**src/rtl/pmem_arbiter_rr.sv**
```systemverilog
// N-channel arbiter in front of a single physical-memory port.
// Round-robin or fixed priority, one transaction in flight, registered pmem controls.
module pmem_arbiter_rr #(
    parameter int NUM_CH = 2,
    parameter int ADDR_W = 32,
    parameter int LINE_W = 256,
    parameter bit RR_EN  = 1'b1
) (
    input  logic                     clk,
    input  logic                     rst,
    input  logic [NUM_CH-1:0]        ch_read,
    input  logic [NUM_CH-1:0]        ch_write,
    input  logic [NUM_CH*ADDR_W-1:0] ch_addr,
    input  logic [NUM_CH*LINE_W-1:0] ch_wdata,
    output logic [LINE_W-1:0]        ch_rdata,
    output logic [NUM_CH-1:0]        ch_resp,
    output logic                     pmem_read,
    output logic                     pmem_write,
    output logic [ADDR_W-1:0]        pmem_address,
    output logic [LINE_W-1:0]        pmem_wdata,
    input  logic [LINE_W-1:0]        pmem_rdata,
    input  logic                     pmem_resp,
    output logic                     busy
);

    localparam int CH_W = (NUM_CH > 1) ? $clog2(NUM_CH) : 1;

    typedef enum logic [1:0] {
        IDLE,
        GRANT,
        DONE
    } state_t;

    state_t              state;
    logic [CH_W-1:0]     owner;
    logic [CH_W-1:0]     rr_ptr;
    logic [CH_W-1:0]     win;
    logic [NUM_CH-1:0]   req;
    logic                any_req;
    logic [ADDR_W-1:0]   addr_a  [NUM_CH];
    logic [LINE_W-1:0]   wdata_a [NUM_CH];

    assign req     = ch_read | ch_write;
    assign any_req = |req;

    always_comb begin
        for (int i = 0; i < NUM_CH; i++) begin
            addr_a[i]  = ch_addr[i*ADDR_W +: ADDR_W];
            wdata_a[i] = ch_wdata[i*LINE_W +: LINE_W];
        end
    end

    // Scan from the highest offset down so the closest requester to the start wins.
    always_comb begin : pick_c
        int idx;
        idx = 0;
        win = '0;
        for (int k = NUM_CH - 1; k >= 0; k--) begin
            idx = k + (RR_EN ? int'(rr_ptr) : 0);
            if (idx >= NUM_CH)
                idx = idx - NUM_CH;
            if (req[idx])
                win = CH_W'(idx);
        end
    end

    always_ff @(posedge clk or posedge rst) begin
        if (rst) begin
            state        <= IDLE;
            owner        <= '0;
            rr_ptr       <= '0;
            pmem_read    <= 1'b0;
            pmem_write   <= 1'b0;
            pmem_address <= '0;
            pmem_wdata   <= '0;
            ch_rdata     <= '0;
            ch_resp      <= '0;
            busy         <= 1'b0;
        end else begin
            unique case (state)
                IDLE: begin
                    if (any_req) begin
                        owner        <= win;
                        pmem_address <= addr_a[win];
                        pmem_wdata   <= wdata_a[win];
                        pmem_write   <= ch_write[win];
                        pmem_read    <= ch_read[win] & ~ch_write[win];
                        busy         <= 1'b1;
                        state        <= GRANT;
                    end
                end
                GRANT: begin
                    if (pmem_resp) begin
                        if (pmem_read)
                            ch_rdata <= pmem_rdata;
                        pmem_read  <= 1'b0;
                        pmem_write <= 1'b0;
                        ch_resp    <= NUM_CH'(1) << owner;
                        state      <= DONE;
                    end
                end
                DONE: begin
                    ch_resp <= '0;
                    busy    <= 1'b0;
                    if (RR_EN)
                        rr_ptr <= (owner == CH_W'(NUM_CH - 1)) ? '0 : owner + CH_W'(1);
                    state   <= IDLE;
                end
                default: state <= IDLE;
            endcase
        end
    end

endmodule

```
**config.mk**
```make
export PLATFORM = asap7
export DESIGN_NAME = pmem_arbiter_rr
export DESIGN_NICKNAME = d
export VERILOG_FILES = /design/src/rtl/pmem_arbiter_rr.sv
export SDC_FILE = /design/constraint.sdc
export NUM_CORES = 1
export LEC_CHECK = 0
export ABC_AREA = 0
export BUFFER_PORTS_ARGS = -buffer_cell BUFx2_ASAP7_75t_R
export CAP_MARGIN = 20
export CORE_AREA = 1.5 1.5 45.7 45.9
export CORNER = TC
export CTS_BUF_LIST = BUFx16f_ASAP7_75t_R
export DETAILED_ROUTE_END_ITERATION = 8
export DIE_AREA = 0 0 47.2 47.4
export GPL_ROUTABILITY_DRIVEN = 0
export GPL_TIMING_DRIVEN = 0
export SLEW_MARGIN = 20
export SYNTH_ARGS = -nofsm -noshare
export SYNTH_HDL_FRONTEND = slang
export SYNTH_SLANG_ARGS = --single-unit
export TNS_END_PERCENT = 20
```
**constraint.sdc**
```tcl
# times in ps, capacitances in fF
create_clock -name clk -period 1458 [get_ports clk]
set_input_delay 0 -clock clk [delete_from_list [all_inputs] [get_ports clk]]
set_output_delay 0 -clock clk [all_outputs]
set_load 1 [all_outputs]
```
# Word level (Yosys, flattened, before mapping)

Index checks and enable logic that the tools add are counted.

Register bits after elaboration: 553
Bits of input ports: 839
Output and inout bits: 549
Word-level logic and storage cells: 73

Add/sub/neg operators: 4
Order comparisons: 6
Eq/ne operators: 4
Shifts and indexed selects: 1
Muxes and demuxes: 33
Bitwise operators: 4
Reductions and logical operators: 11

Operators with widths:

| kind                                                                          | count |
|---|---|
| 256-bit two-way mux                                                           | 3 |
| 32-bit two-way mux                                                            | 5 |
| 32-bit by 3-bit less-than comparator with 1-bit output, second input constant | 2 |
| 1-bit two-way mux                                                             | 17 |
| 2-bit one-hot mux with 2 select lines                                         | 2 |
| 2-bit AND reduction                                                           | 4 |
| 2-bit two-way mux                                                             | 3 |
| 1-bit one-hot mux with 2 select lines                                         | 3 |
| 3-bit AND reduction                                                           | 2 |
| 2-bit nonzero test                                                            | 3 |
| 2-bit >= comparator, second input constant                                    | 2 |
| 2-bit inequality test, second input constant                                  | 2 |
| 1-bit by 2-bit subtractor with 3-bit output, second input constant            | 1 |
| 2-bit by 2-bit subtractor with 3-bit output, second input constant            | 1 |
| 1-bit by 1-bit adder with 2-bit output, first input constant                  | 1 |
| 2-bit by 1-bit equality test with 1-bit output, second input constant         | 1 |
| 2-bit equality test, second input constant                                    | 1 |
| 1-bit by 2-bit >= comparator with 1-bit output, second input constant         | 1 |
| 2-bit zero test                                                               | 1 |
| 1-bit by 2-bit less-than comparator with 1-bit output, second input constant  | 1 |
| 1-bit inverter with 2-bit output                                              | 1 |
| 2-bit OR                                                                      | 1 |
| 2-bit OR reduction                                                            | 1 |
| 1-bit by 1-bit left shift with 2-bit output, first input constant             | 1 |
| 3 further kinds                                                               | 3 |

# Depth between registers and ports, before layout

Gate-level depths: netlist of run 1.

Depth after elaboration: 14
Depth in mapped cells: 8

# Worst setup path after synthesis of run 1

Ideal clock, no wire load.

Kind: reg2reg
Start: register state[1]
End: register ch_rdata[0]
Setup time: 18.8 ps
Arrival time: 231.6 ps
Required time: 1439.2 ps
Slack: 1207.6 ps
Cell stages (with the launch flop): 9
Buffers on the path: 4
Period minus slack after synthesis: 250.4 ps
Cells stage by stage: DFFASRHQNx1 -> BUFx3 -> INVx2 -> OR4x1 -> BUFx6f -> BUFx12f -> BUFx12f -> NAND2x1 -> OA21x2

Word-level cells in the longest chain between the ends: 2

Ends and longest elaborated chain:

| what                                           | RTL line | RTL |
|---|---|---|
| start: declaration                             | 34       | `state_t state;` |
| start signal: assignment                       | 69       | `state <= IDLE;` |
| start signal: assignment                       | 89       | `state <= GRANT;` |
| start signal: assignment                       | 99       | `state <= DONE;` |
| 2-bit by 1-bit equality test with 1-bit output | 80       | `unique case (state)` |
| 3-bit AND reduction (no line)                  | -        |  |
| end signal: assignment                         | 95       | `ch_rdata <= pmem_rdata;` |
| end: declaration                               | 15       | `output logic [LINE_W-1:0] ch_rdata,` |

Every way passes these cells.
A chain may end at the register's enable or synchronous reset.

==> Flow_metrics.wiki, run 1 <==
{| class="wikitable"
! Metric !! Value
|-
| Leakage power || 564 nW
|-
| Clock tree from TritonCTS || built
|-
| Worst-case clock skew || between 9 and 10 ps
|-
| First drt pass iteration count || 6
|-
| First-pass GRT wire length || between 20000 and 30000 um
|-
| Pin count of the biggest net entering global routing || 76
|-
| Async set or reset register ratio after synthesis || 1.00
|-
| Count of max-cap constraint violations || 0
|-
| Setup repair after global routing missed its margin || no
|-
| Net total in the final layout || 7791
|-
| Type of element capturing the critical path || asynchronous set/reset pin
|-
| Die Y-Extent || around 47 um
|-
| Share of the clock period used by the worst path || 0.288
|-
| Number of buffers on the longest clock path || 3
|-
| Crit path max fanout || 70
|-
| WHS Path Cells || 6
|-
| Startpoint type of the worst setup path || primary input
|-
| Number of buffer and inverter stages on the critical path || 10
|-
| Max-Slew Margin vs Limit || 0.327
|-
| Setup bufs post-CTS || 0
|-
| Critical path's largest stage delay || around 98 ps
|-
| Measured slew at the worst slew-check pin || 215 ps
|-
| Outcome || complete, no violations
|-
| Sink Count || 553
|-
| PD cells || roughly 4400 mW/mm2
|-
| FF+latch area || 210 um2
|-
| Synth Flop Type || DFFASRHQNx1_ASAP7_75t_R
|-
| Clock Root Buffer || BUFx16f_ASAP7_75t_R
|-
| Commonest cells post-synth || INVx1_ASAP7_75t_R (554), DFFASRHQNx1_ASAP7_75t_R (553), OA21x2_ASAP7_75t_R (545), AND2x2_ASAP7_75t_R (289), AO221x1_ASAP7_75t_R (288)
|-
| Total CTS buffers || 36
|-
| Critical path depth in cells || 10
|-
| Layout filler cell count || between 8000 and 9000
|-
| Period minus WS final || 420 ps
|-
| Cells resized by post-CTS repair || 0
|-
| Cell area after layout || 724 um2
|-
| Cell seen most often among critical-path stages || BUFx2_ASAP7_75t_R
|-
| Number of I/O pins || ~1400
|-
| P&R area growth vs syn || 78.4%
|-
| Master of the slowest instance on the critical path || BUFx2_ASAP7_75t_R
|-
| HPWL after detailed placement || about 19000 um
|-
| Routed vias || 48197
|-
| Post-route ant nets || 0
|-
| Mapped Cells || 2731
|-
| Vias in the first global route || about 37000
|-
| Total of warnings raised by yosys || 1
|-
| Post-detailed-route via-to-cell ratio || roughly 6.5
|-
| Worst supply voltage drop on vdd || about 1200 uV
|-
| M2 layer wirelength in the final routing || between 6000 and 7000 um
|-
| Die span in x || 47.2 um
|-
| Clk pin slew, worst setup/hold paths || approximately 17 ps
|-
| Synth Area per Inst || between 0.1 and 0.15 um2
|-
| Layout cell share with drive strength beyond 1 || 0.680
|-
| Starting DRC count in detailed routing || 1408
|-
| Count of unresolved DRC violations after routing || 0
|-
| Number of register bits inferred by synthesis || around 550
|-
| Smallest setup slack after layout || just over 1000 ps
|-
| Post-placement worst setup slack || about 1100 ps
|-
| Cell row count || approximately 160
|-
| Required time at the endpoint of the critical path || between 1500 and 2000 ps
|-
| F_max || approximately 2400 MHz
|-
| Final Total Pwr || 3.16 mW
|-
| Proportion of synthesized chip area in sequential cells || 0.517
|-
| Port-buffer cells || 1387
|-
| Number of different library cells in the post-synthesis netlist || 26
|-
| Initial Util || 0.207
|-
| Final hold violation count || 0
|-
| Top area cells in the synthesized netlist || DFFASRHQNx1_ASAP7_75t_R (52%), OA21x2_ASAP7_75t_R (14%), AO221x1_ASAP7_75t_R (10%), AND2x2_ASAP7_75t_R (6.2%), INVx1_ASAP7_75t_R (6.0%)
|-
| Data arrival, critical path || 524 ps
|-
| Cell taking the most area after synthesis || DFFASRHQNx1_ASAP7_75t_R
|-
| Area of the multi-input gates || between 100 and 150 um2
|-
| Number of setup violations in the final report || 0
|-
| Worst Setup Path Type || in2async
|-
| # diodes || 0
|-
| Depth of the CTS H-tree || 2
|-
| Post-synthesis cell area || slightly above 400 um2
|-
| Worst hold-check path type || in2reg
|-
| Final Max Slew Viols || 0
|-
| Overall routing resource usage || 0.115
|-
| Cell chain of the critical path || BUFx2, BUFx2, BUFx2, BUFx2, BUFx2, INVx8, BUFx2, BUFx24, BUFx24, BUFx24
|-
| Core outline area || 0.00196 mm2
|-
| Most instantiated library cell after synthesis || INVx1_ASAP7_75t_R
|-
| Top cell family by delay on the critical path || buffers and inverters
|-
| Fraction of synthesized cell area taken by the top area cell type || 0.517
|-
| M3 wire len || approximately 11000 um
|-
| Final routed wirelength across all metal layers || 23700 um
|-
| Accumulated negative setup slack || 0 ps
|-
| M4 wire length || just over 4000 um
|-
| Die area || ~0.0022 mm2
|-
| Final routed wire length divided by cell count || 3.20 um
|-
| Source-to-sink clock delay at the later pin of the worst-skew pair || approximately 84 ps
|-
| Length in cells of the worst reg-to-reg path || 8
|-
| Global route total overflow || 0
|-
| Post-Place Cell Area || 547 um2
|}
-- placed cells by master, fill, tap and decap left out --
master,Yosys,routed
BUFx24_ASAP7_75t_R,0,8
AO21x1_ASAP7_75t_R,3,3
INVx4_ASAP7_75t_R,0,4
NAND3x2_ASAP7_75t_R,1,1
BUFx2_ASAP7_75t_R,116,3739
TIEHIx1_ASAP7_75t_R,1,553
INVx8_ASAP7_75t_R,0,1
BUFx4f_ASAP7_75t_R,1,1
INVx3_ASAP7_75t_R,0,2
CKINVDCx10_ASAP7_75t_R,0,1
OAI22x1_ASAP7_75t_R,2,2
OA21x2_ASAP7_75t_R,545,545
OAI21x1_ASAP7_75t_R,3,3
OA211x2_ASAP7_75t_R,1,1
AND2x2_ASAP7_75t_R,289,289
BUFx12f_ASAP7_75t_R,24,24
AND3x1_ASAP7_75t_R,1,1
BUFx16f_ASAP7_75t_R,0,37
CKINVDCx8_ASAP7_75t_R,0,1
OA22x2_ASAP7_75t_R,2,2
INVx5_ASAP7_75t_R,0,2
AO22x1_ASAP7_75t_R,1,1
NAND2x1_ASAP7_75t_R,259,259
CKINVDCx5p33_ASAP7_75t_R,0,1
OR2x2_ASAP7_75t_R,1,1
OR3x1_ASAP7_75t_R,3,3
INVx2_ASAP7_75t_R,1,7
DFFASRHQNx1_ASAP7_75t_R,553,553
BUFx3_ASAP7_75t_R,45,45
AO221x1_ASAP7_75t_R,288,288
NAND2x2_ASAP7_75t_R,1,1
NOR2x1_ASAP7_75t_R,2,2
INVx6_ASAP7_75t_R,0,1
BUFx6f_ASAP7_75t_R,32,32
OR4x1_ASAP7_75t_R,2,2
INVx1_ASAP7_75t_R,554,559
-- where the power goes --
part	switching, mW	internal (mW)
sequential	0.112	0.800
combinational	0.840	1.04
clock	0.180	0.182
-- kinds of logic (layout without fill, tap and decap cells) --
group | after synthesis | in the layout | synth area share
other cells | 1 | 553 | 0.000108
flops | 553 | 553 | 0.517
buf+inv | 773 | 4465 | 0.118
compound gates | 845 | 845 | 0.244
simple gates | 559 | 559 | 0.121
-- per-stage QoR --
stage | utilization | hold WS [ps] | std cells
final | 0.370 | 3.61 | 7386
after global routing | 0.370 | -1.53 | 7386
after CTS | 0.325 | -57.0 | 6183
after detailed placement | 0.279 | 21.1 | 5089
after global placement | 0.278 | 27.2 | 5081
after floorplan | - | 9.17 | 3283
-- flip-flops by register name (all words and copies together) (netlist names) --
| name | count |
|---|---|
| pmem_write | 1 |
| rr_ptr | 1 |
| owner | 1 |
| busy | 1 |
| ch_rdata | 256 |
| pmem_address | 32 |
| pmem_read | 1 |
| pmem_wdata | 256 |
| ch_resp | 2 |
| state | 2 |
-- timing repair --
item	4_1_cts	5_1_grt
hold buffers	1033	1203
hold endpoints to repair	781	520
endpoints found under the setup margin	0	0
-- tightest hold or removal path: stages --
cell                 delay [ps]
BUFx2_ASAP7_75t_R            15
AND2x2_ASAP7_75t_R           18
AO221x1_ASAP7_75t_R          22
BUFx2_ASAP7_75t_R            18
OA21x2_ASAP7_75t_R           15
BUFx2_ASAP7_75t_R            17
-- cell type report --
type | instances | share of cell area
Timing Repair Buffer | 3631 | 0.370
Tie cell | 553 | 0.0334
Clock buffer | 37 | 0.0164
Inverter | 555 | 0.0337
Clock inverter | 24 | 0.00334
Buffer | 218 | 0.0324
Sequential cell | 553 | 0.290
Multi-Input combinational cell | 1404 | 0.205
Tap cell | 411 | 0.0166
-- per-layer routing --
metal	track usage	up-vias	share of wire
M7	0	-	0
M6	0	8	0.00042
M5	0.0517	28	0.071
M4	0.0813	1085	0.17
M3	0.229	4987	0.48
M2	0.204	25324	0.28
M1	-	16765	-
-- worst paths after layout --
| check | start | endpoint | slack (ps) |
|---|---|---|---|
| setup / recovery | rst | pmem_address[31]$_DFFE_PP0P_ | 1038 |
| hold / removal | ch_wdata[289] | pmem_wdata[33]$_DFFE_PP0P_ | 4 |
| setup reg to reg | rr_ptr$_DFFE_PP0P_ | pmem_wdata[116]$_DFFE_PP0P_ | 1066 |
| hold reg to reg | busy$_DFFE_PP0P_ | busy$_DFFE_PP0P_ | 57 |
| max in group clk | rr_ptr$_DFFE_PP0P_ | pmem_wdata[116]$_DFFE_PP0P_ | 1066 |
| min in group asynchronous | rst | ch_rdata[123]$_DFFE_PP0P_ | 22 |
No activity file was read; power rests on OpenSTA's default activity.
==> inputs of run 2 (changes only) <==
--- a/config.mk
+++ b/config.mk
@@ -8,11 +8,11 @@
 export ABC_AREA = 0
 export BUFFER_PORTS_ARGS = -buffer_cell BUFx2_ASAP7_75t_R
 export CAP_MARGIN = 20
-export CORE_AREA = 1.5 1.5 45.7 45.9
+export CORE_AREA = 1.5 1.5 46 46.2
 export CORNER = TC
 export CTS_BUF_LIST = BUFx16f_ASAP7_75t_R
 export DETAILED_ROUTE_END_ITERATION = 8
-export DIE_AREA = 0 0 47.2 47.4
+export DIE_AREA = 0 0 47.5 47.7
 export GPL_ROUTABILITY_DRIVEN = 0
 export GPL_TIMING_DRIVEN = 0
 export SLEW_MARGIN = 20
==> constraint.sdc (replaced) <==
# times in ps, capacitances in fF
create_clock -name clk -period 390 [get_ports clk]
set_input_delay 0 -clock clk [delete_from_list [all_inputs] [get_ports clk]]
set_output_delay 0 -clock clk [all_outputs]
set_load 1 [all_outputs]
==> run 2 against run 1 <==
The flow now finishes with violations (hold timing, setup timing). Register-to-register slack got worse by 1100 ps. Via count up 0.76%. Non-clock buffer count up 36. Sequential power grew to 3.7 times the previous value. Combinational power rose to 3.8 times the previous value. Sequential share of layout area decreased by 0.16 points. Sequential cell count is the same. Critical path type unchanged. Critical endpoint is now pmem_wdata[18]$_DFFE_PP0P_.
==> Flow_metrics.wiki, run 2 (synthesis gave the netlist of run 1 again) <==
{| class="wikitable"
! Metric !! Value
|-
| Utilization after layout || 0.368
|-
| Critical R2R Launch || rr_ptr$_DFFE_PP0P_
|-
| Cell seen most often among critical-path stages || BUFx2_ASAP7_75t_R
|-
| Outcome || complete, but fails checks
|-
| WHS Path Cells || 4
|-
| Worst R2R Setup Slack || approximately 12 ps
|-
| Layout cell share with drive strength beyond 1 || 0.683
|-
| Smallest setup slack after layout || -37.3 ps
|-
| Setup bufs post-CTS || 0
|-
| Net total in the final layout || about 7800
|-
| F_max || between 2000 and 2500 MHz
|-
| Final Max Slew Viols || 0
|-
| Crit path max fanout || 82
|-
| Source-to-sink clock delay at the later pin of the worst-skew pair || between 80 and 90 ps
|-
| Startpoint type of the worst setup path || primary input
|-
| Die span in x || 47.5 um
|-
| Post-placement worst setup slack || a little over 40 ps
|-
| First drt pass iteration count || 5
|-
| Worst supply voltage drop on vdd || about 5400 uV
|-
| Critical path's largest stage delay || between 60 and 70 ps
|-
| Number of I/O pins || around 1400
|-
| Clk pin slew, worst setup/hold paths || about 16 ps
|-
| Worst Setup Path Type || in2async
|-
| Depth of the CTS H-tree || 2
|-
| Count of max-cap constraint violations || 0
|-
| Initial Util || 0.205
|-
| Reg2Reg Capture Point || pmem_wdata[105]$_DFFE_PP0P_
|-
| P&R area growth vs syn || 79.4%
|-
| Share of the clock period used by the worst path || 1.10
|-
| Die Y-Extent || between 40 and 50 um
|-
| Cells resized by post-CTS repair || 0
|-
| Die area || between 0.002 and 0.0025 mm2
|-
| Final hold violation count || 6
|-
| Clock Root Buffer || BUFx16f_ASAP7_75t_R
|-
| Max-Slew Margin vs Limit || 0.125
|-
| # diodes || 0
|-
| PD cells || between 15000 and 20000 mW/mm2
|-
| Cell chain of the critical path || BUFx2, BUFx2, BUFx2, BUFx2, BUFx2, BUFx2, INVx13, BUFx24, BUFx24, BUFx24, BUFx24
|-
| First-pass GRT wire length || around 30000 um
|-
| Number of setup violations in the final report || 67
|-
| M3 Resource Use GR || 0.222
|-
| Clock tree from TritonCTS || built
|-
| Most used routing layer in global routing || M3
|-
| Port-buffer cells || approximately 1400
|-
| Cell row count || 165
|-
| Fin Hold WS || -14.3 ps
|-
| Most common cell after layout, fill and taps aside || BUFx2_ASAP7_75t_R
|-
| M4 Use GR || 0.0716
|-
| GR Util M2 || 0.205
|-
| Core outline area || between 0.0015 and 0.002 mm2
|-
| Starting DRC count in detailed routing || 1299
|-
| Worst-case clock skew || 11.3 ps
|-
| Violated checks || hold timing, setup timing
|-
| Type of element capturing the critical path || asynchronous set/reset pin
|-
| Period minus WS final || between 400 and 500 ps
|-
| Routed vias || roughly 50000
|-
| Crit. Startpoint || rst
|-
| Final routed wire length divided by cell count || around 3.2 um
|-
| Sink Count || 553
|-
| Layout filler cell count || around 8900
|-
| Data arrival, critical path || ~540 ps
|-
| Leading cell types in the layout, fill and taps excluded || BUFx2_ASAP7_75t_R (3774), INVx1_ASAP7_75t_R (555), DFFASRHQNx1_ASAP7_75t_R (553), TIEHIx1_ASAP7_75t_R (553), OA21x2_ASAP7_75t_R (545)
|-
| Master of the slowest instance on the critical path || BUFx24_ASAP7_75t_R
|-
| Measured slew at the worst slew-check pin || approximately 280 ps
|-
| Worst setup path endpoint || pmem_wdata[18]$_DFFE_PP0P_
|-
| Pin count of the biggest net entering global routing || 96
|-
| Post-Place Cell Area || between 500 and 600 um2
|-
| Total CTS buffers || 36
|-
| Largest regs || ch_rdata x256, pmem_wdata x256, pmem_address x32
|-
| Leakage power || approximately 570 nW
|-
| Vias in the first global route || around 38000
|-
| Required time at the endpoint of the critical path || ~500 ps
|-
| Global route total overflow || 0
|-
| Number of buffers on the longest clock path || 3
|-
| Length in cells of the worst reg-to-reg path || 7
|-
| Cell area after layout || just over 700 um2
|-
| Final routed wirelength across all metal layers || ~24000 um
|-
| Worst hold-check path type || in2reg
|-
| Post-detailed-route via-to-cell ratio || between 6 and 7
|-
| Post-route ant nets || 0
|-
| Overall routing resource usage || 0.112
|-
| Count of unresolved DRC violations after routing || 0
|-
| HPWL after detailed placement || 18600 um
|}
## run 2: changes by cell type in the layout (fill, tap and decap cells not counted), sizes merged
| cell | before | now |
|---|---|---|
| BUF | 3886 | 3922 |
| CKINVDC | 3 | 4 |
| INV | 576 | 579 |
## run 2: timing repair
item	4_1_cts	5_1_grt
hold endpoints to repair	749	574
setup endpoints to repair	0	100
hold buffers	1033	1239
## run 2: layer usage
layer	share of wire	vias up	routed length [um]
M7	0.0023	-	55
M6	0.00098	10	23
M5	0.078	24	1830
M4	0.17	1132	3940
M3	0.47	4996	11100
M2	0.28	25559	6590
M1	-	16840	-
## run 2: worst min-delay path by stage
stage / end / from / slack (ps)
floorplan: state[0]$_DFFE_PP0P_ / pmem_resp / 9
global placement: ch_rdata[142]$_DFFE_PP0P_ / pmem_rdata[142] / 27
detailed placement: ch_rdata[80]$_DFFE_PP0P_ / rst / 20
CTS: pmem_wdata[37]$_DFFE_PP0P_ / ch_wdata[37] / -59
global route: pmem_wdata[98]$_DFFE_PP0P_ / ch_wdata[354] / -21
finish: pmem_wdata[104]$_DFFE_PP0P_ / ch_wdata[360] / -14
## run 2: stage by stage
step	cells	power (mW)	TNS, ps
global placement	5083	8.75	-92823
global route	7428	12.3	-9.24
detailed placement	5089	8.76	0
finish	7428	11.9	-1774
CTS	6187	10.9	0
floorplan	3283	6.65	0
## run 2: area by class of cell
cell class	count	area [um2]	share of cell area
buffer	218	23.5	0.0323
clock buffer	37	11.9	0.0163
clock inverter	28	3.24	0.00445
tap	413	12.0	0.0165
tie	553	24.2	0.0332
multi-input combinational	1404	148	0.204
sequential	553	210	0.288
timing repair buffer	3667	271	0.372
inverter	555	24.5	0.0336
## run 2: where the power goes
| group | internal, mW | switching (mW) | total (mW) |
|---|---|---|---|
| Clock | 0.689 | 0.699 | 1.39 |
| Sequential | 2.99 | 0.426 | 3.42 |
| Combinational | 3.92 | 3.14 | 7.06 |
| Total | 7.60 | 4.27 | 11.9 |
## run 2: critical path: cells and delay by family
family	cells	cell delay, ps
buffers and inverters	11	319
